**src/rtl/reg_write_arbiter.sv**
```systemverilog
// Four-requester round-robin arbiter owning a single shared register.
// A winner is granted in IDLE, commits its lane in GRANT, and the result is held for one COMMIT cycle.
module reg_write_arbiter #(
    parameter int unsigned WIDTH = 8
) (
    input  logic               clk,
    input  logic               reset,
    input  logic [3:0]         req,
    input  logic [4*WIDTH-1:0] wdata,
    output logic [3:0]         gnt,
    output logic [3:0]         ack,
    output logic [WIDTH-1:0]   q,
    output logic [WIDTH-1:0]   qbar,
    output logic               busy
);

    typedef enum logic [1:0] {
        IDLE   = 2'd0,
        GRANT  = 2'd1,
        COMMIT = 2'd2
    } state_t;

    state_t           state;
    state_t           state_n;
    logic [1:0]       ptr;
    logic [1:0]       ptr_n;
    logic [1:0]       win;
    logic [1:0]       win_n;
    logic [1:0]       cand;
    logic [3:0]       gnt_n;
    logic [3:0]       ack_n;
    logic [WIDTH-1:0] q_n;
    logic             busy_n;

    // Highest-priority requester: scan lowest priority first so the ptr slot is written last.
    always_comb begin
        cand = ptr;
        for (int i = 3; i >= 0; i--) begin
            if (req[ptr + 2'(i)]) begin
                cand = ptr + 2'(i);
            end
        end
    end

    always_comb begin
        state_n = state;
        ptr_n   = ptr;
        win_n   = win;
        gnt_n   = gnt;
        ack_n   = 4'b0000;
        q_n     = q;

        case (state)
            IDLE: begin
                if (|req) begin
                    win_n   = cand;
                    gnt_n   = 4'b0001 << cand;
                    state_n = GRANT;
                end
            end
            GRANT: begin
                if (req[win]) begin
                    q_n     = wdata[32'(win) * WIDTH +: WIDTH];
                    ack_n   = 4'b0001 << win;
                    ptr_n   = win + 2'd1;
                    state_n = COMMIT;
                end else begin
                    // Winner withdrew before committing: drop the grant, keep q and ptr.
                    gnt_n   = 4'b0000;
                    state_n = IDLE;
                end
            end
            COMMIT: begin
                gnt_n   = 4'b0000;
                state_n = IDLE;
            end
            default: begin
                gnt_n   = 4'b0000;
                state_n = IDLE;
            end
        endcase

        busy_n = (state_n != IDLE);
    end

    always_ff @(posedge clk or negedge reset) begin
        if (!reset) begin
            state <= IDLE;
            ptr   <= 2'd0;
            win   <= 2'd0;
            gnt   <= 4'b0000;
            ack   <= 4'b0000;
            q     <= '0;
            busy  <= 1'b0;
        end else begin
            state <= state_n;
            ptr   <= ptr_n;
            win   <= win_n;
            gnt   <= gnt_n;
            ack   <= ack_n;
            q     <= q_n;
            busy  <= busy_n;
        end
    end

    assign qbar = ~q;

endmodule
```
**config.mk**
```make
export PLATFORM = asap7
export DESIGN_NAME = reg_write_arbiter
export DESIGN_NICKNAME = d
export VERILOG_FILES = /design/src/rtl/reg_write_arbiter.sv
export SDC_FILE = /design/constraint.sdc
export NUM_CORES = 1
export LEC_CHECK = 0
export ABC_CLOCK_PERIOD_IN_PS = 212
export BUFFER_PORTS_ARGS = -buffer_cell BUFx2_ASAP7_75t_R
export CORE_MARGIN = 1
export CORE_UTILIZATION = 47
export CORNER = TC
export CTS_BUF_LIST = BUFx4_ASAP7_75t_R BUFx8_ASAP7_75t_R
export CTS_CLUSTER_SIZE = 20
export DETAILED_ROUTE_END_ITERATION = 6
export PLACE_DENSITY = 0.79
export RECOVER_POWER = 25
export SYNTH_ARGS = -nofsm -noshare
export SYNTH_HDL_FRONTEND = slang
export SYNTH_SLANG_ARGS = --single-unit
export TNS_END_PERCENT = 100
```
**constraint.sdc**
```tcl
# times in ps, capacitances in fF
create_clock -name clk -period 212 [get_ports clk]
set_input_delay 21.2 -clock clk [delete_from_list [all_inputs] [get_ports clk]]
set_output_delay 21.2 -clock clk [all_outputs]
set_load 1 [all_outputs]
```
After elaboration in Yosys (flattened, before gate mapping)
Cells that the tools add are included.

Equal/unequal tests: 3. Bitwise gates (word level): 1. Add/sub/neg operators: 4. Reductions and logical operators: 6. Mux-type cells: 22. $lt $le $gt $ge: 5. Shifts and indexed selects: 3.

Operator list (number): variable part select 32 x 6 -> 8 bit (1); 2-to-1 mux 4 bit (4); less-than comparator 2 x 3 -> 1 bit, second input constant (5); 2-to-1 mux 2 bit (6); binary-select mux 1 bit (select 2 bit) (5); inverter 8 bit (1); one-hot mux 4 bit (2 select lines) (1); left shift 1 x 2 -> 4 bit, first input constant (2); AND reduction 2 bit (3); 2-to-1 mux 1 bit (5); adder 2 x 1 -> 2 bit, second input constant (2); adder 2 bit, second input constant (2); inequality test 2 bit, second input constant (2); one-hot mux 2 bit (2 select lines) (1); OR reduction 4 bit (1); equality test 2 x 1 -> 1 bit, second input constant (1); logical NOT 2 bit (1); nonzero test 2 bit (1).

Flip-flop bits (word level): 23. Output and inout port bits: 25. Word-level logic and storage cells: 51.

Longest topological paths before layout
Gate-level depths: netlist of the first run.

Depth after elaboration: 10. Mapped depth: 7.

Least setup slack after synthesis of the first run
OpenSTA, ideal clock, no wires.

Path type: reg-to-reg. Start: register win[1]. End: register q[0]. Library setup time: 28.6 ps. Cell stages (with the launch flop): 6. Clock period less this slack: 246.5 ps. Arrival: 217.9 ps. Slack: -34.5 ps. Buffers on the path: 1. Cells stage by stage: DFFASRHQNx1 INVx1 BUFx2 AOI211x1 OR5x1 OAI21x1.

Cells in the longest elaborated chain, start to end: 3. Elaborated cells on any way between the ends: 4. Classes of those cells: shift: 1; mux: 2; reduce/logical: 1.

RTL lines: start: declaration (line 27) `logic [1:0] win;`; start signal: assignment (line 98) `win <= win_n;`; parallel branches: the longest is 3 deep, another holds variable part select 32 x 6 -> 8 bit; end signal: assignment (line 101) `q <= q_n;`; end: declaration (line 12) `output logic [WIDTH-1:0] q,`.

Several ways; the timed one is not identified. The select of a mux whose other input is x is not followed. A chain may end at the register's enable or synchronous reset.

Final worst setup path of the first run
Start: register win[0]. End: register q[6].

Same word-level chain as after synthesis.

==> results.ini, run 1 <==
[cts]
clk_pin_slew_ps = 24
clkSinkCount = 23
cts_tree = done
ctsHtreeMaxLevel = 1
cts_root_buf = BUFx4
clk_latency_ps = 53
cts_inserted_buffers = 3
clk_path_buf_depth = 2

[die]
fp.dieW_um = 8.88
initial_utilization_pct = 48.1
die_area_um2 = 78.9
rows = 25
core_area_um2 = 46.3
io_pins = 63
die_height_um = 8.88

[flow_run]
cap_violations = 0

[global_route]
grt_max_degree = 24
overflow = 0
grt_usage_pct = 8.18
grt_pass1_wl_um = 830
grt_pass1_vias = 1900

[route]
drtPass1Iterations = 4
drt-m2-wl_um = 169
vias = 1965
antenna_left = 0
drtIter0Drc = 38
wl_um = 508
post_drt_wl_per_cell_um = 1.55
wl_m4_um = 66
viasPerCell = 5.99
wl_m3_um = 246
drc = 0

[power_and_ir_drop]
total_power_mw = 0.914
p_comb_share_pct = 65.9
pwr-share-seq_pct = 26.3
power.density_mw_per_mm2 = 28800
power.internal_mw = 0.561
ir_worst_vdd_mv = 6.34
clkPwrFrac_pct = 7.8
leakage_nw = 22.4
switching_share_pct = 38.7
p_switching_mw = 0.353

[synthesis]
synthCells = 170
synth_simple_gate_area_share_pct = 20.5
syn_area_um2 = 22.3
synthAdderAreaFrac_pct = 0
synth_top_area_share_pct = 39.1
async_flop_share_pct = 100
synth_area_leaders = DFFASRHQNx1 39%, OA211x2 8.4%, INVx1 8.0%
synth_cell_types = 29
synth_top_cell_by_area = DFFASRHQNx1
seq_area_frac_synth_pct = 39.1
ys_seq_elements = 23
synthFlopType = DFFASRHQNx1
yosys.area_share.xor_xnor_pct = 0.720
synth.avg_cell_area_um2 = 0.131
synth_compound_area_share_pct = 25.3
yosysWarnings = 1
synth_comb_area_leader = compound AO/OA/AOI/OAI gates

[timing]
slew_violations = 0
setup_viol = 20
clock_skew_ps = 3.00
period_share_pct = 113
final.min_clock_period_ps = 240
fmax_ghz = 4.16
worst_pin_slew_ps = 101
slew_headroom_pct = 68.5
hold_ws_ps = 8.33
hold_violations = 0
worst_slack_ps = -28.3
fin_setup_tns_ps = -374
rsz0062_at_grt = yes

[cells_and_area]
fin_cells = 328
diodes = 0
mostFrequentLayoutCell = BUFx2
utilization_pct = 68.7
nets = 317
mostFrequentLayoutCells = 65 x BUFx2, 39 x INVx1, 23 x DFFASRHQNx1, 23 x TIEHIx1
final_area_um2 = 31.8
nFillCells = 233
syn_to_final_growth_pct = 42.7
drive_above_1_share_pct = 47.8

[placed_design]
gp_congestion = 0.492
dp.cells = 310
hpwl_um = 389
placed_area_um2 = 29.5
port_buffers = 62
post-place-ws_ps = -57.6

[worst_setup_path]
start_kind = flip-flop
critPathMaxFanout = 7
crit_type = flip-flop to flip-flop
end_kind = flip-flop
critPathArrivalTime_ps = 277
worstPathRequired_ps = 249

[run_status]
outcome = complete, but fails checks
violations = setup timing

[min_path]
holdCritPathClass = primary input to async pin

==> Yosys cell counts (2+ instances only) <==
cell type	number
AOI221x1	2
AO21x1	4
BUFx3	2
OR4x1	2
NOR2x1	2
OAI21x1	9
OR5x1	8
AO211x2	2
AOI211x1	2
BUFx6f	3
AND3x1	5
OA211x2	16
AO32x1	5
AND2x2	5
OA21x2	4
NAND2x1	20
INVx1	41
BUFx2	5
DFFASRHQNx1	23
==> flip-flops by register name, indices dropped and copies added, names as in the netlist <==
name,flops
ack,4
gnt,4
win,2
busy,1
state,2
q,8
ptr,2
==> logic make-up after synthesis <==
group / count (synthesis)
flops: 23
buf+inv: 53
simple gates: 47
xor+xnor: 1
other cells: 1
compound gates: 45
==> worst max-delay path, stage by stage (launching register included) <==
cell and delay [ps]:
DFFASRHQNx1 67, BUFx6f 27, BUFx6f 23, NAND2x1 9
OA211x2 34, OR5x1 51, OAI21x1 10
==> per-layer routing <==
layer  vias to the layer above  share of wire (%)  global-route usage, %
M3                         145                 48                   16.9
M2                        1016                 33                   17.2
M6                           0                  0                      0
M7                           -                  0                      0
M4                          36                 13                   2.43
M5                           0                4.9                   3.21
M1                         768                  -                      -
==> area by class of cell <==
class | instances | area, um2 | area share (%)
clock buffers | 4 | 0.408 | 1.28
inverters | 42 | 1.91 | 6.01
multi-input cells | 94 | 10.7 | 33.6
flip-flops and latches | 23 | 8.72 | 27.4
well taps | 50 | 1.46 | 4.59
tie cells | 23 | 1.01 | 3.17
repair buffers | 92 | 7.60 | 23.9
==> worst paths after layout <==
kind | slack, ps | from | depth (start not counted) | endpoint
worst max register to register | -28 | win[0] | 6 | q[6]
max in group asynchronous | 177 | reset | 3 | ack[1]
worst min-delay path | 8 | reset | 3 | q[5]
min in group clk | 23 | wdata[17] | 5 | q[1]
worst max-delay path | -28 | win[0] | 6 | q[6]
worst min register to register | 60 | q[7] | 1 | q[7]
==> power by group through the flow <==
| stage | Clock, mW | Combinational (mW) | Sequential, mW |
|---|---|---|---|
| floorplan | 0 | 0.393 | 0.246 |
| global placement | 0 | 0.513 | 0.245 |
| detailed placement | 0 | 0.517 | 0.247 |
| CTS | 0.0717 | 0.581 | 0.241 |
| global route | 0.0751 | 0.631 | 0.245 |
| finish | 0.0710 | 0.602 | 0.241 |
==> timing repair <==
action                                  in CTS  in global routing
hold endpoints to repair                    23                  0
resized for setup                           12                  4
hold buffers                                 2                  0
setup buffers                                5                  3
cloned                                       3                  1
endpoints found under the setup margin      20                 20
pin swaps                                   10                  9
No activity file was read; power rests on OpenSTA's default activity.
==> inputs of run 2 (changes only) <==
--- a/config.mk
+++ b/config.mk
@@ -7,13 +7,15 @@
 export LEC_CHECK = 0
 export ABC_CLOCK_PERIOD_IN_PS = 212
 export BUFFER_PORTS_ARGS = -buffer_cell BUFx2_ASAP7_75t_R
+export CELL_PAD_IN_SITES_DETAIL_PLACEMENT = 1
+export CELL_PAD_IN_SITES_GLOBAL_PLACEMENT = 2
 export CORE_MARGIN = 1
-export CORE_UTILIZATION = 47
+export CORE_UTILIZATION = 29
 export CORNER = TC
 export CTS_BUF_LIST = BUFx4_ASAP7_75t_R BUFx8_ASAP7_75t_R
 export CTS_CLUSTER_SIZE = 20
 export DETAILED_ROUTE_END_ITERATION = 6
-export PLACE_DENSITY = 0.79
+export PLACE_DENSITY_LB_ADDON = 0.1
 export RECOVER_POWER = 25
 export SYNTH_ARGS = -nofsm -noshare
 export SYNTH_HDL_FRONTEND = slang
==> run 2 against run 1 <==
Against the previous run: the run still ends with setup timing unresolved; power fell by 3.3%; worst setup slack gained 4.2 ps; clock power up 2%; combinational power decreased by 5.0%; die area rose by 47%; global-route usage down 2.3 points; cell count rose by 2.1%; critical path depth is the same; first-iteration DRC count fell by 11%; clock skew down 0.67 ps; critical path type unchanged; largest power group unchanged.
==> results.ini, run 2 (same netlist as run 1, synthesis figures left out) <==
[flow_run]
cap_violations = 0  ; unchanged

[route]
wl_m3_um = 214  ; -13%
drtIter0Drc = 34  ; -11%
drt-m2-wl_um = 237  ; +40%
viasPerCell = 5.53  ; -7.6%
wl_um = 531  ; +4.5%
antenna_left = 0  ; unchanged
vias = 1854  ; -5.6%
post_drt_wl_per_cell_um = 1.59  ; +2.3%
wl_m4_um = 51  ; -23%
drc = 0  ; unchanged
drtPass1Iterations = 4  ; unchanged

[timing]
period_share_pct = 111  ; -2.0 points
worst_slack_ps = -24.1  ; +4.17 ps
fin_setup_tns_ps = -336  ; +38.3 ps
slew_violations = 0  ; unchanged
final.min_clock_period_ps = 236  ; -4.17 ps
rsz0062_at_grt = yes
worst_pin_slew_ps = 102  ; +1.66 ps
hold_ws_ps = 9.29  ; +0.959 ps
setup_viol = 19  ; -5.0%
slew_headroom_pct = 68.0  ; -0.52 points
fmax_ghz = 4.24  ; +1.8%
clock_skew_ps = 2.34  ; -0.666 ps
hold_violations = 0  ; unchanged

[cells_and_area]
fin_cells = 335  ; +2.1%
mostFrequentLayoutCell = BUFx2
diodes = 0  ; unchanged
drive_above_1_share_pct = 46.5  ; -1.3 points
top_register = q
mostFrequentLayoutCells = 64 x BUFx2, 39 x INVx1, 23 x DFFASRHQNx1, 23 x TIEHIx1, 19 x NAND2x1
utilization_pct = 41.9  ; -27 points
nets = 310  ; -2.2%
syn_to_final_growth_pct = 41.3
biggestRegsByFlops = q (8), ack (4), gnt (4)
nFillCells = 524  ; +120%
largest_reg_flops = 8  ; unchanged

[die]
io_pins = 63  ; unchanged
rows = 32  ; +28%
core_area_um2 = 75.1  ; +62%
fp.dieW_um = 10.8  ; +21%
die_height_um = 10.8  ; +21%
initial_utilization_pct = 29.7  ; -18 points
die_area_um2 = 116  ; +47%

[power_and_ir_drop]
leakage_nw = 21.8  ; -2.9%
p_switching_mw = 0.344  ; -2.6%
power.internal_mw = 0.540  ; -3.7%
ir_worst_vdd_mv = 5.49  ; -13%
p_comb_share_pct = 64.7  ; -1.2 points
pwr-share-seq_pct = 27.1  ; +0.8 points
power.density_mw_per_mm2 = 28100  ; -2.3%
switching_share_pct = 38.9  ; +0.25 points
clkPwrFrac_pct = 8.2  ; +0.4 points

[cts]
cts_root_buf = BUFx4
clk_pin_slew_ps = 25  ; about the same
clkSinkCount = 23  ; unchanged
clk_latency_ps = 53  ; about the same
clk_path_buf_depth = 2  ; unchanged
ctsHtreeMaxLevel = 1  ; unchanged
cts_inserted_buffers = 3  ; unchanged
cts_tree = done

[worst_setup_path]
critical_path.n_buffers_inverters = 2  ; unchanged
cp_slowest_cell = DFFASRHQNx1
cp_cell_sequence = BUFx6f, BUFx12f, NAND2x1, OA211x2, OR5x1, OAI21x1
critPathMaxFanout = 13  ; +6
worstPathRequired_ps = 248  ; about the same
crit_family = simple AND/OR/NAND/NOR gates
critPathArrivalTime_ps = 272  ; -5 ps
start_kind = flip-flop
crit_start = win[0]
crit_type = flip-flop to flip-flop
r2r-start = win[0]
cpPeakStageDelay_ps = 61  ; -6 ps
end_kind = flip-flop

[global_route]
overflow = 0  ; unchanged
grt_usage_pct = 5.90  ; -2.3 points
grt_pass1_vias = 1831  ; -3.6%
grt_max_degree = 24  ; unchanged
grt_pass1_wl_um = 862  ; +3.9%

[min_path]
holdCritPathClass = primary input to async pin

[placed_design]
hpwl_um = 424  ; +8.9%
gp_congestion = 0.546  ; +11%
dp.cells = 320  ; +3.2%
post-place-ws_ps = -42.7  ; +14.8 ps
port_buffers = 62  ; unchanged

[run_status]
outcome = complete, but fails checks
violations = setup timing

run 2: power groups by stage:
| stage | Combinational [mW] | Sequential (mW) | Clock [mW] |
|---|---|---|---|
| finish | 0.572 | 0.240 | 0.0724 |
| global route | 0.606 | 0.245 | 0.0776 |
| CTS | 0.568 | 0.242 | 0.0734 |
| detailed placement | 0.513 | 0.249 | 0 |
| global placement | 0.513 | 0.249 | 0 |
| floorplan | 0.393 | 0.246 | 0 |
run 2: layout make-up:
cell class | instances | area (um2) | share of cell area, %
repair buffers | 86 | 7.17 | 22.8
flip-flops and latches | 23 | 8.72 | 27.7
inverters | 42 | 1.88 | 5.97
multi-input cells | 93 | 10.4 | 33.1
tie cells | 23 | 1.01 | 3.20
clock buffers | 4 | 0.408 | 1.30
well taps | 64 | 1.87 | 5.93
run 2: final timing paths:
| check | to | slack (ps) | depth (start not counted) |
|---|---|---|---|
| max | q[1] | -24 | 6 |
| min | q[1] | 9 | 3 |
| max reg2reg | q[1] | -24 | 6 |
| min reg2reg | q[2] | 59 | 1 |
| max in group asynchronous | ptr[0] | 177 | 3 |
| min in group clk | q[0] | 21 | 5 |
run 2: repair_timing:
| action | 4_1_cts | 5_1_grt |
|---|---|---|
| endpoints found under the hold margin | 23 | 0 |
| setup buffers | 6 | 2 |
| cloned | 1 | 0 |
| setup endpoints to repair | 20 | 21 |
| gates resized for setup | 5 | 1 |
| pin swaps | 7 | 0 |
| hold buffers | 2 | 0 |
run 2: worst min-delay path, stage by stage:
cell and delay (ps):
BUFx2 13, BUFx2 16, BUFx2 51
run 2: through the flow:
step / total power [mW] / cell area, um2
global placement: 0.762 / 29.7
global route: 0.929 / 31.5
detailed placement: 0.762 / 29.7
finish: 0.884 / 31.5
floorplan: 0.639 / 23.4
CTS: 0.884 / 31.2
run 2: per-layer routing:
layer,vias to the layer above,part of all wire (%),track usage (%)
M4,31,9.6,2.44
M1,752,-,-
M2,970,45,14.6
M6,0,0,0
M7,-,0,0
M5,0,5.1,2.42
M3,101,40,9.82
==> inputs of run 3 (changes only) <==
--- a/config.mk
+++ b/config.mk
@@ -6,7 +6,7 @@
 export NUM_CORES = 1
 export LEC_CHECK = 0
 export ABC_CLOCK_PERIOD_IN_PS = 212
-export BUFFER_PORTS_ARGS = -buffer_cell BUFx2_ASAP7_75t_R
+export BUFFER_PORTS_ARGS = -buffer_cell BUFx3_ASAP7_75t_R
 export CELL_PAD_IN_SITES_DETAIL_PLACEMENT = 1
 export CELL_PAD_IN_SITES_GLOBAL_PLACEMENT = 2
 export CORE_MARGIN = 1
==> run 3 against run 2 <==
Against the previous run: sequential share of layout area decreased by 1.2 points; register-to-register slack got worse by 10 ps; hold slack improved by 1.7 ps; the run still ends with setup timing unresolved; largest power group unchanged; via count increased by 2.2%; cell count increased by 0.90%.
==> results.ini, run 3 (same netlist as run 1, synthesis figures left out) <==
[worst_setup_path]
worstPathRequired_ps = 247  ; about the same
crit_type = flip-flop to flip-flop
ff2ff_path_depth = 6  ; unchanged
start_kind = flip-flop
end_kind = flip-flop
critPathArrivalTime_ps = 281  ; +9 ps
critPathMaxFanout = 6  ; -7

[timing]
worst_pin_slew_ps = 97.2  ; -5.17 ps
final.min_clock_period_ps = 247  ; +10.5 ps
fmax_ghz = 4.06  ; -4.2%
worst_slack_ps = -34.6  ; -10.5 ps
hold_ws_ps = 11.0  ; +1.69 ps
setup_viol = 19  ; unchanged
hold_violations = 0  ; unchanged
slew_headroom_pct = 69.6  ; +1.6 points
slew_violations = 0  ; unchanged
fin_setup_tns_ps = -426  ; -89.6 ps
rsz0062_at_grt = yes
period_share_pct = 116  ; +4.9 points
clock_skew_ps = 3.97  ; +1.63 ps

[placed_design]
hpwl_um = 450  ; +6.2%
post-place-ws_ps = -58.4  ; -15.6 ps
port_buffers = 62  ; unchanged
gp_congestion = 0.521  ; -4.6%

[power_and_ir_drop]
total_power_mw = 0.939  ; +6.2%
p_switching_mw = 0.355  ; +3.1%
ir_worst_vdd_mv = 4.76  ; -13%
power.density_mw_per_mm2 = 28600  ; +1.8%
leakage_nw = 24.7  ; +13%
pwr-share-seq_pct = 25.9  ; -1.2 points
power.internal_mw = 0.585  ; +8.2%
p_comb_share_pct = 66.4  ; +1.7 points
clkPwrFrac_pct = 7.8  ; -0.4 points
switching_share_pct = 37.8  ; -1.1 points

[route]
antenna_left = 0  ; unchanged
post_drt_wl_per_cell_um = 1.63  ; +2.8%
wl_um = 551  ; +3.8%
vias = 1894  ; +2.2%
drtPass1Iterations = 2  ; -2
viasPerCell = 5.60  ; +1.3%
drtIter0Drc = 19  ; -44%
drc = 0  ; unchanged

[run_status]
violations = setup timing
outcome = complete, but fails checks

[cts]
clk_pin_slew_ps = 26  ; about the same
clk_path_buf_depth = 2  ; unchanged
cts_tree = done
clkSinkCount = 23  ; unchanged
ctsHtreeMaxLevel = 1  ; unchanged
clk_latency_ps = 53  ; about the same
cts_inserted_buffers = 3  ; unchanged
cts_root_buf = BUFx4

[die]
die_height_um = 10.8  ; unchanged
io_pins = 63  ; unchanged
initial_utilization_pct = 29.7  ; unchanged
die_area_um2 = 116  ; unchanged
fp.dieW_um = 10.8  ; unchanged
rows = 32  ; unchanged
core_area_um2 = 75.1  ; unchanged

[global_route]
m2_usage_pct = 15.0  ; +0.36 points
grt_max_degree = 24  ; unchanged
busiest_layer = M2
grt_pass1_vias = 1839  ; +0.44%
grt_usage_pct = 6.04  ; +0.14 points
grtUsagem4_pct = 2.15  ; -0.29 points
grt_pass1_wl_um = 880  ; +2.1%
overflow = 0  ; unchanged
grt_use_m3_pct = 10.5  ; +0.69 points

[cells_and_area]
ff_latch_area_um2 = 8.72  ; unchanged
utilization_pct = 43.7  ; +1.8 points
syn_to_final_growth_pct = 47.4
multi_input_area_um2 = 10.5  ; +1.1%
largest_reg_flops = 8  ; unchanged
drive_above_1_share_pct = 46.7  ; +0.22 points
nets = 313  ; +0.97%
mostFrequentLayoutCell = BUFx3
nFillCells = 515  ; -1.7%
top_register = q
biggestRegsByFlops = q (8), ack (4), gnt (4)
mostFrequentLayoutCells = 75 x BUFx3, 40 x INVx1, 23 x DFFASRHQNx1, 23 x TIEHIx1, 20 x NAND2x1
diodes = 0  ; unchanged

[min_path]
holdCritPathClass = primary input to async pin

[flow_run]
cap_violations = 0  ; unchanged

[run 3: routing by layer]
layer	vias up	wire length, um
M1	758	-
M2	1015	241
M3	90	232
M4	31	46
M5	0	31
M6	0	0
M7	-	0
[run 3: final timing paths]
path	to	slack (ps)	from
worst max-delay path	q[3]	-35	win[0]
worst min-delay path	win[0]	11	reset
worst max register to register	q[3]	-35	win[0]
worst min register to register	q[2]	60	q[2]
max in group asynchronous	ack[1]	176	reset
min in group clk	q[5]	20	wdata[29]
[run 3: stage by stage]
step	cells	cell area, um2
2_1_floorplan	192	23.4
3_3_place_gp	326	31.3
3_5_place_dp	326	31.3
4_1_cts	338	32.9
5_1_grt	338	32.8
6_report	338	32.8
[run 3: area by class of cell]
cell class | count | area share, %
multi-input combinational | 93 | 32.1
sequential | 23 | 26.5
timing repair buffer | 89 | 25.7
inverter | 42 | 5.68
tap | 64 | 5.68
tie | 23 | 3.06
clock buffer | 4 | 1.24
[run 3: power by group through the flow]
stage,sequential [mW],clock (mW),combinational [mW]
2_1_floorplan,0.246,0,0.393
3_3_place_gp,0.251,0,0.571
3_5_place_dp,0.251,0,0.573
4_1_cts,0.244,0.0725,0.628
5_1_grt,0.248,0.0763,0.657
6_report,0.243,0.0729,0.623
[run 3: critical path: stages, from the launching register on]
cell and delay (ps):
DFFASRHQNx1 67, BUFx3 30, BUFx12f 21, NAND2x1 9, OA211x2 34, OR5x1 53, OAI21x1 11
[run 3: what timing repair did]
item,in CTS,in global routing
gates resized for setup,10,0
hold endpoints to repair,23,0
endpoints found under the setup margin,20,19
cloned,2,0
hold buffers,2,0
setup buffers,4,0
pin swaps,7,2
